**config.mk**
```make
export PLATFORM = asap7
export DESIGN_NAME = iob_demux_router
export DESIGN_NICKNAME = d
export VERILOG_FILES = /design/src/rtl/iob_demux_router.sv
export SDC_FILE = /design/constraint.sdc
export NUM_CORES = 1
export LEC_CHECK = 0
export ABC_AREA = 1
export BUFFER_PORTS_ARGS = -buffer_cell BUFx2_ASAP7_75t_R
export CORE_MARGIN = 1
export CORE_UTILIZATION = 40
export CORNER = TC
export DETAILED_ROUTE_END_ITERATION = 8
export MAX_ROUTING_LAYER = M5
export PLACE_DENSITY_LB_ADDON = 0.05
export SYNTH_ARGS = -nofsm -noshare
export SYNTH_HDL_FRONTEND = slang
export SYNTH_SLANG_ARGS = --single-unit
```
**constraint.sdc**
```tcl
# times in ps, capacitances in fF
create_clock -name clk_i -period 281 [get_ports clk_i]
set_input_delay 28.1 -clock clk_i [delete_from_list [all_inputs] [get_ports clk_i]]
set_output_delay 28.1 -clock clk_i [all_outputs]
set_load 3 [all_outputs]
```
**src/rtl/iob_demux_router.sv**
```systemverilog
// rtl/iob_demux_router.sv - header-routed packet demux front end with one registered output word
module iob_demux_router #(
    parameter int DATA_W = 32,
    parameter int N      = 4,
    parameter int SEL_W  = $clog2(N)
) (
    input  logic              clk_i,
    input  logic              rst_i,
    input  logic              s_valid_i,
    input  logic [DATA_W-1:0] s_data_i,
    input  logic              s_last_i,
    output logic              s_ready_o,
    output logic [SEL_W-1:0]  sel_o,
    output logic [DATA_W-1:0] data_o,
    output logic [N-1:0]      m_valid_o,
    input  logic [N-1:0]      m_ready_i,
    output logic              m_last_o,
    output logic              err_o,
    output logic [15:0]       pkt_cnt_o,
    output logic [15:0]       drop_cnt_o
);

    typedef enum logic [1:0] {
        IDLE    = 2'd0,
        PAYLOAD = 2'd1,
        DROP    = 2'd2
    } state_t;

    state_t           state;
    state_t           state_nxt;
    logic             out_valid;
    logic             out_empty;
    logic             s_acc;
    logic             hdr_legal;
    logic [SEL_W-1:0] dest;

    assign dest      = s_data_i[SEL_W-1:0];
    // Extra MSB keeps the compare meaningful when N is a power of two.
    assign hdr_legal = ({1'b0, dest} < (SEL_W + 1)'(N));

    // The output slot is free if empty or its word leaves on this edge.
    assign out_empty = !out_valid || m_ready_i[sel_o];
    assign s_ready_o = !rst_i && ((state == DROP) || out_empty);
    assign s_acc     = s_valid_i && s_ready_o;
    assign m_valid_o = out_valid ? ({{(N-1){1'b0}}, 1'b1} << sel_o) : '0;

    always_comb begin
        state_nxt = state;
        case (state)
            IDLE: begin
                if (s_acc && !s_last_i) begin
                    state_nxt = hdr_legal ? PAYLOAD : DROP;
                end
            end
            PAYLOAD, DROP: begin
                if (s_acc && s_last_i) begin
                    state_nxt = IDLE;
                end
            end
            default: state_nxt = IDLE;
        endcase
    end

    always_ff @(posedge clk_i) begin
        if (rst_i) begin
            state <= IDLE;
        end else begin
            state <= state_nxt;
        end
    end

    always_ff @(posedge clk_i) begin
        if (rst_i) begin
            sel_o      <= '0;
            data_o     <= '0;
            m_last_o   <= 1'b0;
            out_valid  <= 1'b0;
            err_o      <= 1'b0;
            pkt_cnt_o  <= 16'd0;
            drop_cnt_o <= 16'd0;
        end else begin
            err_o <= 1'b0;
            if (out_valid && m_ready_i[sel_o]) begin
                out_valid <= 1'b0;
            end
            if (s_acc) begin
                case (state)
                    IDLE: begin
                        // Header words only steer; they never reach data_o.
                        if (hdr_legal) begin
                            sel_o     <= dest;
                            pkt_cnt_o <= pkt_cnt_o + 16'd1;
                        end else begin
                            err_o      <= 1'b1;
                            drop_cnt_o <= drop_cnt_o + 16'd1;
                        end
                    end
                    PAYLOAD: begin
                        data_o    <= s_data_i;
                        m_last_o  <= s_last_i;
                        out_valid <= 1'b1;
                    end
                    default: begin
                    end
                endcase
            end
        end
    end

endmodule

```
### Yosys cells after proc, flatten, opt, wreduce, memory -nomap -nowiden

Cells that the tools add are included.

| word-level totals | value |
|---|---|
| input port bits | 40 |
| word-level logic and storage cells | 37 |
| register bits after elaboration | 54 |
| output and inout port bits | 73 |

| cells by class | value |
|---|---|
| eq/ne operators | 4 |
| order comparisons | 1 |
| reduce and logical (&&, ||, !) cells | 15 |
| shift-type cells | 1 |
| add/sub/neg operators | 1 |
| mux-type cells | 9 |

Operator list:

| cell | count |
|---|---|
| $add 16x1->16 const B | 1 |
| $reduce_and 2->1 | 3 |
| $logic_and 1x1->1 | 5 |
| $mux 1 | 4 |
| $mux 2 | 2 |
| $mux 4 | 1 |
| $ne 2x2->1 const B | 2 |
| $pmux 2 s2 | 1 |
| $shl 1x2->4 const A | 1 |
| $logic_not 1->1 | 3 |
| $lt 2x3->1 const B | 1 |
| $bmux 1 s2 | 1 |
| $eq 2x1->1 const B | 1 |
| $eq 2x2->1 const B | 1 |
| $logic_not 2->1 | 1 |
| $logic_or 1x1->1 | 2 |
| $reduce_or 2->1 | 1 |

### Depth between registers and ports, before layout

Gate-level depths: netlist of the first run.

| logic depth | value |
|---|---|
| word-level depth | 9 |
| mapped depth | 10 |
| mapped depth without buffers | 8 |

### Least setup slack after synthesis of the first run

OpenSTA, ideal clock, no wires.

| path | value |
|---|---|
| path type | reg-to-reg |
| from | register sel_o[1] |
| to | register m_last_o |
| setup slack | -14.9 ps |
| cell stages (with the launch flop) | 11 |
| path buffers | 2 |
| data required time | 260.5 ps |
| library setup time | 20.5 ps |
| data arrival time | 275.4 ps |
| clock period less this slack | 295.9 ps |
| path through | DFFHQNx1 > BUFx6f > INVx5 > NAND3x1 > NAND2x1 > OAI21x1 > NOR3x2 > INVx4 > BUFx6f > NOR2x1 > NOR2x2 |

| on the way | value |
|---|---|
| longest elaborated chain between the ends | 7 |

Ends and longest elaborated chain:

| item | line | text |
|---|---|---|
| from (decl) | 13 | `output logic [SEL_W-1:0] sel_o,` |
| from (signal assigned) | 91 | `sel_o <= dest;` |
| $bmux 1 s2 | 42 | `assign out_empty = !out_valid \|\| m_ready_i[sel_o];` |
| $mux 1 (implied by the code) | 42 |  |
| $logic_or 1x1->1 | 42 |  |
| $logic_or 1x1->1 | 43 | `assign s_ready_o = !rst_i && ((state == DROP) \|\| out_empty);` |
| $logic_and 1x1->1 | 43 |  |
| $logic_and 1x1->1 | 44 | `assign s_acc = s_valid_i && s_ready_o;` |
| $reduce_and 2->1 (no line) | n/a |  |
| to (signal assigned) | 100 | `m_last_o <= s_last_i;` |
| to (decl) | 17 | `output logic m_last_o,` |

No other way between the ends. The select of a mux whose other input is x is not followed.
A chain may end at the register's enable or synchronous reset.

### Worst setup path in the final report of the first run

| path | value |
|---|---|
| from | register sel_o[1] |
| to | register data_o[22] |

| on the way | value |
|---|---|
| longest elaborated chain between the ends | 7 |

Ends and longest elaborated chain:

| item | line | text |
|---|---|---|
| $bmux 1 s2 | 42 |  |
| $mux 1 (implied by the code) | 42 |  |
| $logic_or 1x1->1 | 42 |  |
| $logic_or 1x1->1 | 43 |  |
| $logic_and 1x1->1 | 43 |  |
| $logic_and 1x1->1 | 44 |  |
| $reduce_and 2->1 (no line) | n/a |  |
| to (signal assigned) | 99 | `data_o <= s_data_i;` |
| to (decl) | 14 | `output logic [DATA_W-1:0] data_o,` |

No other way between the ends. The select of a mux whose other input is x is not followed.

==> results.toml, run 1 <==
[worst_setup_path]
cp-start-kind = "flip-flop"
cp-end-kind = "flip-flop"
worstPathRequired_ps = 328
path_max_fanout = 5
cp_data_arrival_time_ps = 327
crit_type = "reg -> reg"

[synth]
syn_avg_cell_area_um2 = 0.120
synth_area_um2 = 43.7
synth_top_area_cell = "DFFHQNx1"
yosysMostFrequentCell = "NOR2x1"
synth_area_leaders = "DFFHQNx1, NOR2x1, OAI21x1"
synthDistinctLibCells = 24
ys_warn_count = 1
yosys-top-cells-count = "NOR2x1, INVx1, DFFHQNx1, OAI21x1, BUFx2"
ys_async_sr_fraction_pct = 0
yosysTopAreaCellShare_pct = 35.4
synth.yosys.seq_area_share_pct = 35.4
synth-seq-cells = 53
syn_inst = 364
ys.flop_type = "DFFHQNx1"

[detailed_routing]
routed_via_density = 5.37
drc = 0
drt_wl_total_um = 899
drtAntennaViolNets = 0
detail_route.wl_per_cell_um = 1.45
initialDrtViolationCount = 68
drtPass1Iterations = 3
vias = 3334

[cts]
htreeDepth = 2
cts_root_buf = "BUFx2"
cts_buffers = 5
clk_latency_ps = 60
path_clk_slew_ps = 50
clock_sinks = 53
cts_tree = "built"
clockBufferDepth = 2

[finish]
n_antenna_cell = 0
finalInstanceArea_um2 = 60.8
nets = 584
nFillCells = 614
drive_gt1_share_pct = 44.0
area_growth_pct = 39.1
utilization_pct = 56.8

[power]
peakVddDrop_mv = 2.71
leakage_uw = 0.0581
power_density_nw_per_um2 = 7420

[hold_path]
hp-class = "in -> reg"

[sta]
finalSetupViolCount = 0
period_needed_ps = 280
holdWs_ps = 3.65
rsz0062_at_grt = "yes"
max-slew-margin-rel_pct = 56.6
final_hold_viol_count = 0
max_clock_freq_ghz = 3.57
setup_ws_ps = 1.08
tightest_slew_ps = 139
skew_ps = 5.91
fin_crit_sh_pct = 99.6
maxSlewViolCount = 0

[placed_design]
place_area_um2 = 52.9
place_hpwl_um = 650
gp_congestion = 0.555
place_ws_ps = 3.64
port_buffers = 95

[grt]
grt_first_pass_wirelength_mm = 1.50
grt_max_degree = 45
grt_usage_pct = 9.77
grt-ovfl-total = 0
grt_pass1_vias = 3386

[die]
dieWidth_um = 12.5
placementRows = 38
io-pin-count = 113
dieArea_um2 = 155
dieHeight_um = 12.5
start_util_pct = 40.9
core_um2 = 107

[run]
cap_violations = 0

[run_status]
status = "finished clean"
-- critical path: stages, from the launching register on --
cell and delay [ps]:
DFFHQNx1 62, BUFx6f 24, NOR2x2 14, AOI21x1 16
NAND2x1 15, OAI21x1 28, NOR3x2 26, INVx4 24
BUFx4f 28, NOR2x1 13, NOR2x1 13
-- metal layers --
metal  wire, um  share of wire [%]  track usage [%]
M2          340                 38             15.7
M3          434                 48             15.1
M4           72                8.0             3.16
M5           52                5.8             2.64
M6            0                  0                -
M7            0                  0                -
-- area by class of cell --
type,count,area (um^2),share of cell area (%)
flip-flops and latches,53,15.5,25.4
clock inverters,1,0.117,0.192
tie cells,17,0.744,1.22
multi-input cells,217,23.4,38.5
clock buffers,7,0.642,1.06
repair buffers,189,15.4,25.3
inverters,61,2.89,4.75
well taps,76,2.22,3.65
-- worst paths after layout --
path	from	endpoint	slack [ps]	depth (start not counted)
hold / removal	rst_i	pkt_cnt_o[2]	4	3
setup reg to reg	sel_o[1]	data_o[22]	1	10
hold reg to reg	pkt_cnt_o[9]	pkt_cnt_o[9]	58	1
setup / recovery	sel_o[1]	data_o[22]	1	10
-- registers in the layout, indices dropped and copies added, names as in the netlist --
register	flops
data_o	32
pkt_cnt_o	16
sel_o	2
m_last_o	1
out_valid	1
state	1
-- stage by stage --
step | setup TNS [ps] | power, uW | instances
after floorplan | -390 | 302 | 380
after global placement | 0 | 324 | 538
after detailed placement | 0 | 324 | 538
after CTS | -2.80 | 450 | 615
after global routing | -196 | 467 | 621
final | 0 | 451 | 621
-- layout by cell type, fill, tap and decap left out, types with 8 or more instances in the layout --
| cell type | instances |
|---|---|
| AND3x1 | 8 |
| BUFx3 | 17 |
| NAND2x1 | 12 |
| TIELOx1 | 17 |
| BUFx6f | 8 |
| DFFHQNx1 | 53 |
| NAND2x2 | 9 |
| AOI21x1 | 15 |
| INVx1 | 53 |
| OAI21x1 | 51 |
| NOR2x1 | 83 |
| BUFx2 | 165 |
| AND2x2 | 9 |
-- repair_timing --
item | CTS | global route
gates resized for setup | 6 | 19
pin swaps | 2 | 11
gates cloned | 1 | 1
hold buffers | 64 | 1
setup buffers | 4 | 4
endpoints found under the hold margin | 36 | 1
setup endpoints to repair | 13 | 21
-- cell families after synthesis --
logic type | count (synthesis) | share of synthesized area (%)
AOI/OAI and AO/OA | 70 | 18.5
xor gates and xnor gates | 6 | 2.20
buffers and inverters | 93 | 12.9
DFF | 53 | 35.4
other | 1 | 0.100
and+or+nand+nor | 141 | 30.9
-- report_power, final --
part	internal (uW)	total (uW)	switching (uW)	leakage, uW
sequential	230	233	3.18	0.0117
clock	39.3	115	75.2	0.000870
combinational	45.9	103	57.4	0.0455
No activity file was read; power rests on OpenSTA's default activity.
==> inputs of run 2 (changes only) <==
Clock period 281 ps to 313 ps, I/O delays scaled along.
==> results.toml, run 2 (same netlist as run 1, synthesis figures left out) <==
[die]
dieWidth_um = 12.5
start_util_pct = 40.9
io-pin-count = 113
core_um2 = 107
placementRows = 38
dieHeight_um = 12.5
dieArea_um2 = 155

[worst_setup_path]
cp_data_arrival_time_ps = 341
r2r_slack_ps = 17
cp-end-kind = "flip-flop"
r2r_cells = 9
worstPathRequired_ps = 358
cp-start-kind = "flip-flop"
path_max_fanout = 34
crit_type = "reg -> reg"

[finish]
multi_input_area_um2 = 22.7
n_antenna_cell = 0
area_growth_pct = 27.7
nFillCells = 604
final_cell_mix = "BUFx2, NOR2x1, INVx1"
largest_register_ffs = 32
layout_commonest_cell = "BUFx2"
largest-register = "data_o"
reg_top3 = "data_o (32), pkt_cnt_o (16), sel_o (2)"
utilization_pct = 52.2
nets = 543
ff_latch_area_um2 = 15.5
drive_gt1_share_pct = 36.6

[placed_design]
port_buffers = 95
place_hpwl_um = 660
gp_congestion = 0.557

[power]
leakage_uw = 0.0507
power_density_nw_per_um2 = 6720
peakVddDrop_mv = 2.43

[cts]
path_clk_slew_ps = 46
clockBufferDepth = 2
htreeDepth = 2
cts_buffers = 5
clk_latency_ps = 60
cts_tree = "built"
clock_sinks = 53
cts_root_buf = "BUFx2"

[grt]
grt_usage_pct = 9.28
grt_max_degree = 45
grt_first_pass_wirelength_mm = 1.41
grt-ovfl-total = 0
grt_pass1_vias = 3092

[detailed_routing]
drtAntennaViolNets = 0
vias = 3092
initialDrtViolationCount = 16
drt_wl_total_um = 873
drc = 0
detail_route.wl_per_cell_um = 1.51
routed_via_density = 5.34
drtPass1Iterations = 4

[sta]
max-slew-margin-rel_pct = 34.2
fin_setup_tns_ps = 0
tightest_slew_ps = 211
rsz0062_at_grt = "no"
final_hold_viol_count = 0
max_clock_freq_ghz = 3.37
finalSetupViolCount = 0
maxSlewViolCount = 0
fin_crit_sh_pct = 94.7
skew_ps = 6.57
period_needed_ps = 296

[run_status]
status = "finished clean"

[run]
cap_violations = 0

[hold_path]
hp-class = "in -> reg"
min_path_cells = 4
[run 2: cell count changes in the layout (fill, tap and decap cells not counted), sizes merged]
cell	change
INV	-1
BUF	-41
[run 2: final timing paths]
kind	from	end
hold reg to reg	pkt_cnt_o[5]	pkt_cnt_o[5]
hold / removal	s_data_i[8]	data_o[8]
setup reg to reg	sel_o[0]	m_last_o
setup / recovery	sel_o[0]	m_last_o
[run 2: routing by layer]
metal,GRT usage (%),share of wire (%),wire length (um),vias to the layer above
M7,-,0,0,-
M6,-,0,0,0
M5,2.86,6.4,56,0
M4,2.89,7.9,69,59
M3,13.9,45,393,152
M2,15.3,40,353,1535
M1,-,-,-,1346
[run 2: repair_timing]
item / 4_1_cts / 5_1_grt
setup buffers: 0 / 1
setup endpoints to repair: 0 / 31
hold buffers: 33 / 4
endpoints found under the hold margin: 36 / 4
gates resized for setup: 0 / 3
[run 2: area by class of cell]
cell class / count / share of cell area (%)
Inverter: 61 / 5.12
Timing Repair Buffer: 148 / 20.2
Tie cell: 17 / 1.33
Sequential cell: 53 / 27.7
Tap cell: 76 / 3.97
Clock buffer: 7 / 0.993
Multi-Input combinational cell: 217 / 40.6
[run 2: critical path, stage by stage, from the launching register on]
cell,delay [ps]
DFFHQNx1,57
BUFx3,30
INVx4,13
NAND3x1,12
NAND2x1,21
OAI21x1,21
NOR3x2,20
BUFx4f,55
OAI21x1,27
NOR2x2,14
[run 2: power breakdown]
part,total (uW),internal [uW],switching (uW)
Sequential,210,207,2.89
Clock,87.9,25.4,62.6
Combinational,77.5,30.6,46.9
Total,375,263,112
[run 2: stage by stage]
stage          hold slack (ps)  cell area, um^2  setup slack (ps)  total power [uW]  cells
6_report                  4.10             55.8              16.6               375    579
5_1_grt                  0.126             55.8              3.49               387    579
4_1_cts                  0.884             55.2              4.07               377    574
3_5_place_dp              58.4             52.2              9.36               288    534
3_3_place_gp              57.9             52.2              9.59               288    534
2_1_floorplan             40.0             44.4              17.1               271    380
==> inputs of run 3 (changes only) <==
Settings changed: CELL_PAD_IN_SITES_DETAIL_PLACEMENT set to 0, CELL_PAD_IN_SITES_GLOBAL_PLACEMENT set to 1, CORE_UTILIZATION 40 to 39.
==> results.toml, run 3 (same netlist as run 1, synthesis figures left out) <==
[run]
cap_violations = 0

[placed_design]
gp_congestion = 0.541
place_hpwl_um = 646
port_buffers = 95

[grt]
grt_pass1_vias = 3128
grt_usage_pct = 8.70
grt_max_degree = 45
grt-ovfl-total = 0
grt_first_pass_wirelength_mm = 1.40

[finish]
layout_commonest_cell = "BUFx2"
largest-register = "data_o"
drive_gt1_share_pct = 37.0
utilization_pct = 51.7
reg_top3 = "data_o (32), pkt_cnt_o (16), sel_o (2)"
area_growth_pct = 27.9
nFillCells = 612
nets = 542
largest_register_ffs = 32
final_cell_mix = "BUFx2, NOR2x1, INVx1"
n_antenna_cell = 0

[cts]
clock_sinks = 53
cts_tree = "built"
cts_root_buf = "BUFx2"
cts_buffers = 5
path_clk_slew_ps = 48
htreeDepth = 2
clk_latency_ps = 59
clockBufferDepth = 2

[die]
dieHeight_um = 12.6
dieWidth_um = 12.6
start_util_pct = 40.4
core_um2 = 108
placementRows = 38
dieArea_um2 = 158
io-pin-count = 113

[sta]
final_hold_viol_count = 0
finalSetupViolCount = 0
max_clock_freq_ghz = 3.29
maxSlewViolCount = 0
fin_crit_sh_pct = 97.2
tightest_slew_ps = 120
max-slew-margin-rel_pct = 62.5
period_needed_ps = 304
holdWs_ps = 2.90
skew_ps = 5.35

[detailed_routing]
detail_route.wl_per_cell_um = 1.49
drtPass1Iterations = 3
drc = 0
drtAntennaViolNets = 0
drt_wl_total_um = 863
vias = 3124
initialDrtViolationCount = 20
routed_via_density = 5.40

[worst_setup_path]
cp-end-kind = "flip-flop"
crit_type = "reg -> reg"
cp_data_arrival_time_ps = 350
path_max_fanout = 33
worstPathRequired_ps = 359
cp-start-kind = "flip-flop"

[hold_path]
hp-class = "in -> reg"

[run_status]
status = "finished clean"

[power]
power_density_nw_per_um2 = 7100
leakage_uw = 0.0504
peakVddDrop_mv = 2.96
## run 3: cell types whose count changed in the layout (fill, tap and decap cells not counted)
cell / change
BUFx10: +2
BUFx2: +4
BUFx3: -3
BUFx4f: -2
BUFx6f: -1
DFFHQNx1: -2
DFFHQNx2: +2
INVx4: -1
INVx5: +1
## run 3: path summary, 6_finish.rpt
path / from / endpoint / slack [ps] / cells after the start
worst max-delay path: sel_o[1] / m_last_o / 9 / 8
worst min-delay path: s_data_i[8] / data_o[8] / 3 / 4
worst max register to register: sel_o[1] / m_last_o / 9 / 8
worst min register to register: pkt_cnt_o[5] / pkt_cnt_o[5] / 57 / 1
## run 3: layout make-up
| type | count | area [um^2] | area share (%) |
|---|---|---|---|
| Clock buffer | 8 | 0.846 | 1.51 |
| Inverter | 61 | 2.87 | 5.14 |
| Multi-Input combinational cell | 217 | 22.7 | 40.6 |
| Sequential cell | 53 | 15.5 | 27.7 |
| Tap cell | 76 | 2.22 | 3.97 |
| Tie cell | 17 | 0.744 | 1.33 |
| Timing Repair Buffer | 147 | 11.1 | 19.8 |
## run 3: routing by layer
layer  part of all wire [%]  vias to the layer above  wire length [um]  track usage [%]
M7                        0                        -                 0                -
M6                        0                        0                 0                -
M5                      4.1                        0                35             2.11
M4                      8.2                       55                71             3.03
M3                       46                      156               397             13.0
M2                       42                     1568               360             14.6
M1                        -                     1345                 -                -
## run 3: repair_timing
item                                    4_1_cts  5_1_grt
endpoints found under the hold margin        36        8
setup buffers                                 0        0
resized for setup                             2        2
hold buffers                                 33        8
endpoints found under the setup margin       39       37
pin swaps                                     0        0
## run 3: through the flow
step                      area (um^2)  total power (uW)  setup slack (ps)  TNS, ps  cells
after global placement           51.9               288             -1.67    -2.83    530
after CTS                        55.2               398              3.28        0    571
after floorplan                  44.4               271              17.1        0    380
final                            55.9               397              8.81        0    579
after detailed placement         51.9               288             -6.50    -15.4    530
after global routing             55.9               410           -0.0314  -0.0314    579
## run 3: critical path, stage by stage (launching register included)
cell      delay (ps)
DFFHQNx2          86
NOR2x2            21
AOI21x1           18
NAND2x1           17
OAI21x1           25
NOR3x2            24
INVx5             38
NOR2x1            31
NOR2x2            14
## run 3: report_power, final
| part | internal (uW) | switching [uW] |
|---|---|---|
| clock | 46.2 | 63.6 |
| combinational | 30.3 | 45.3 |
| sequential | 207 | 4.46 |
| total | 283 | 113 |
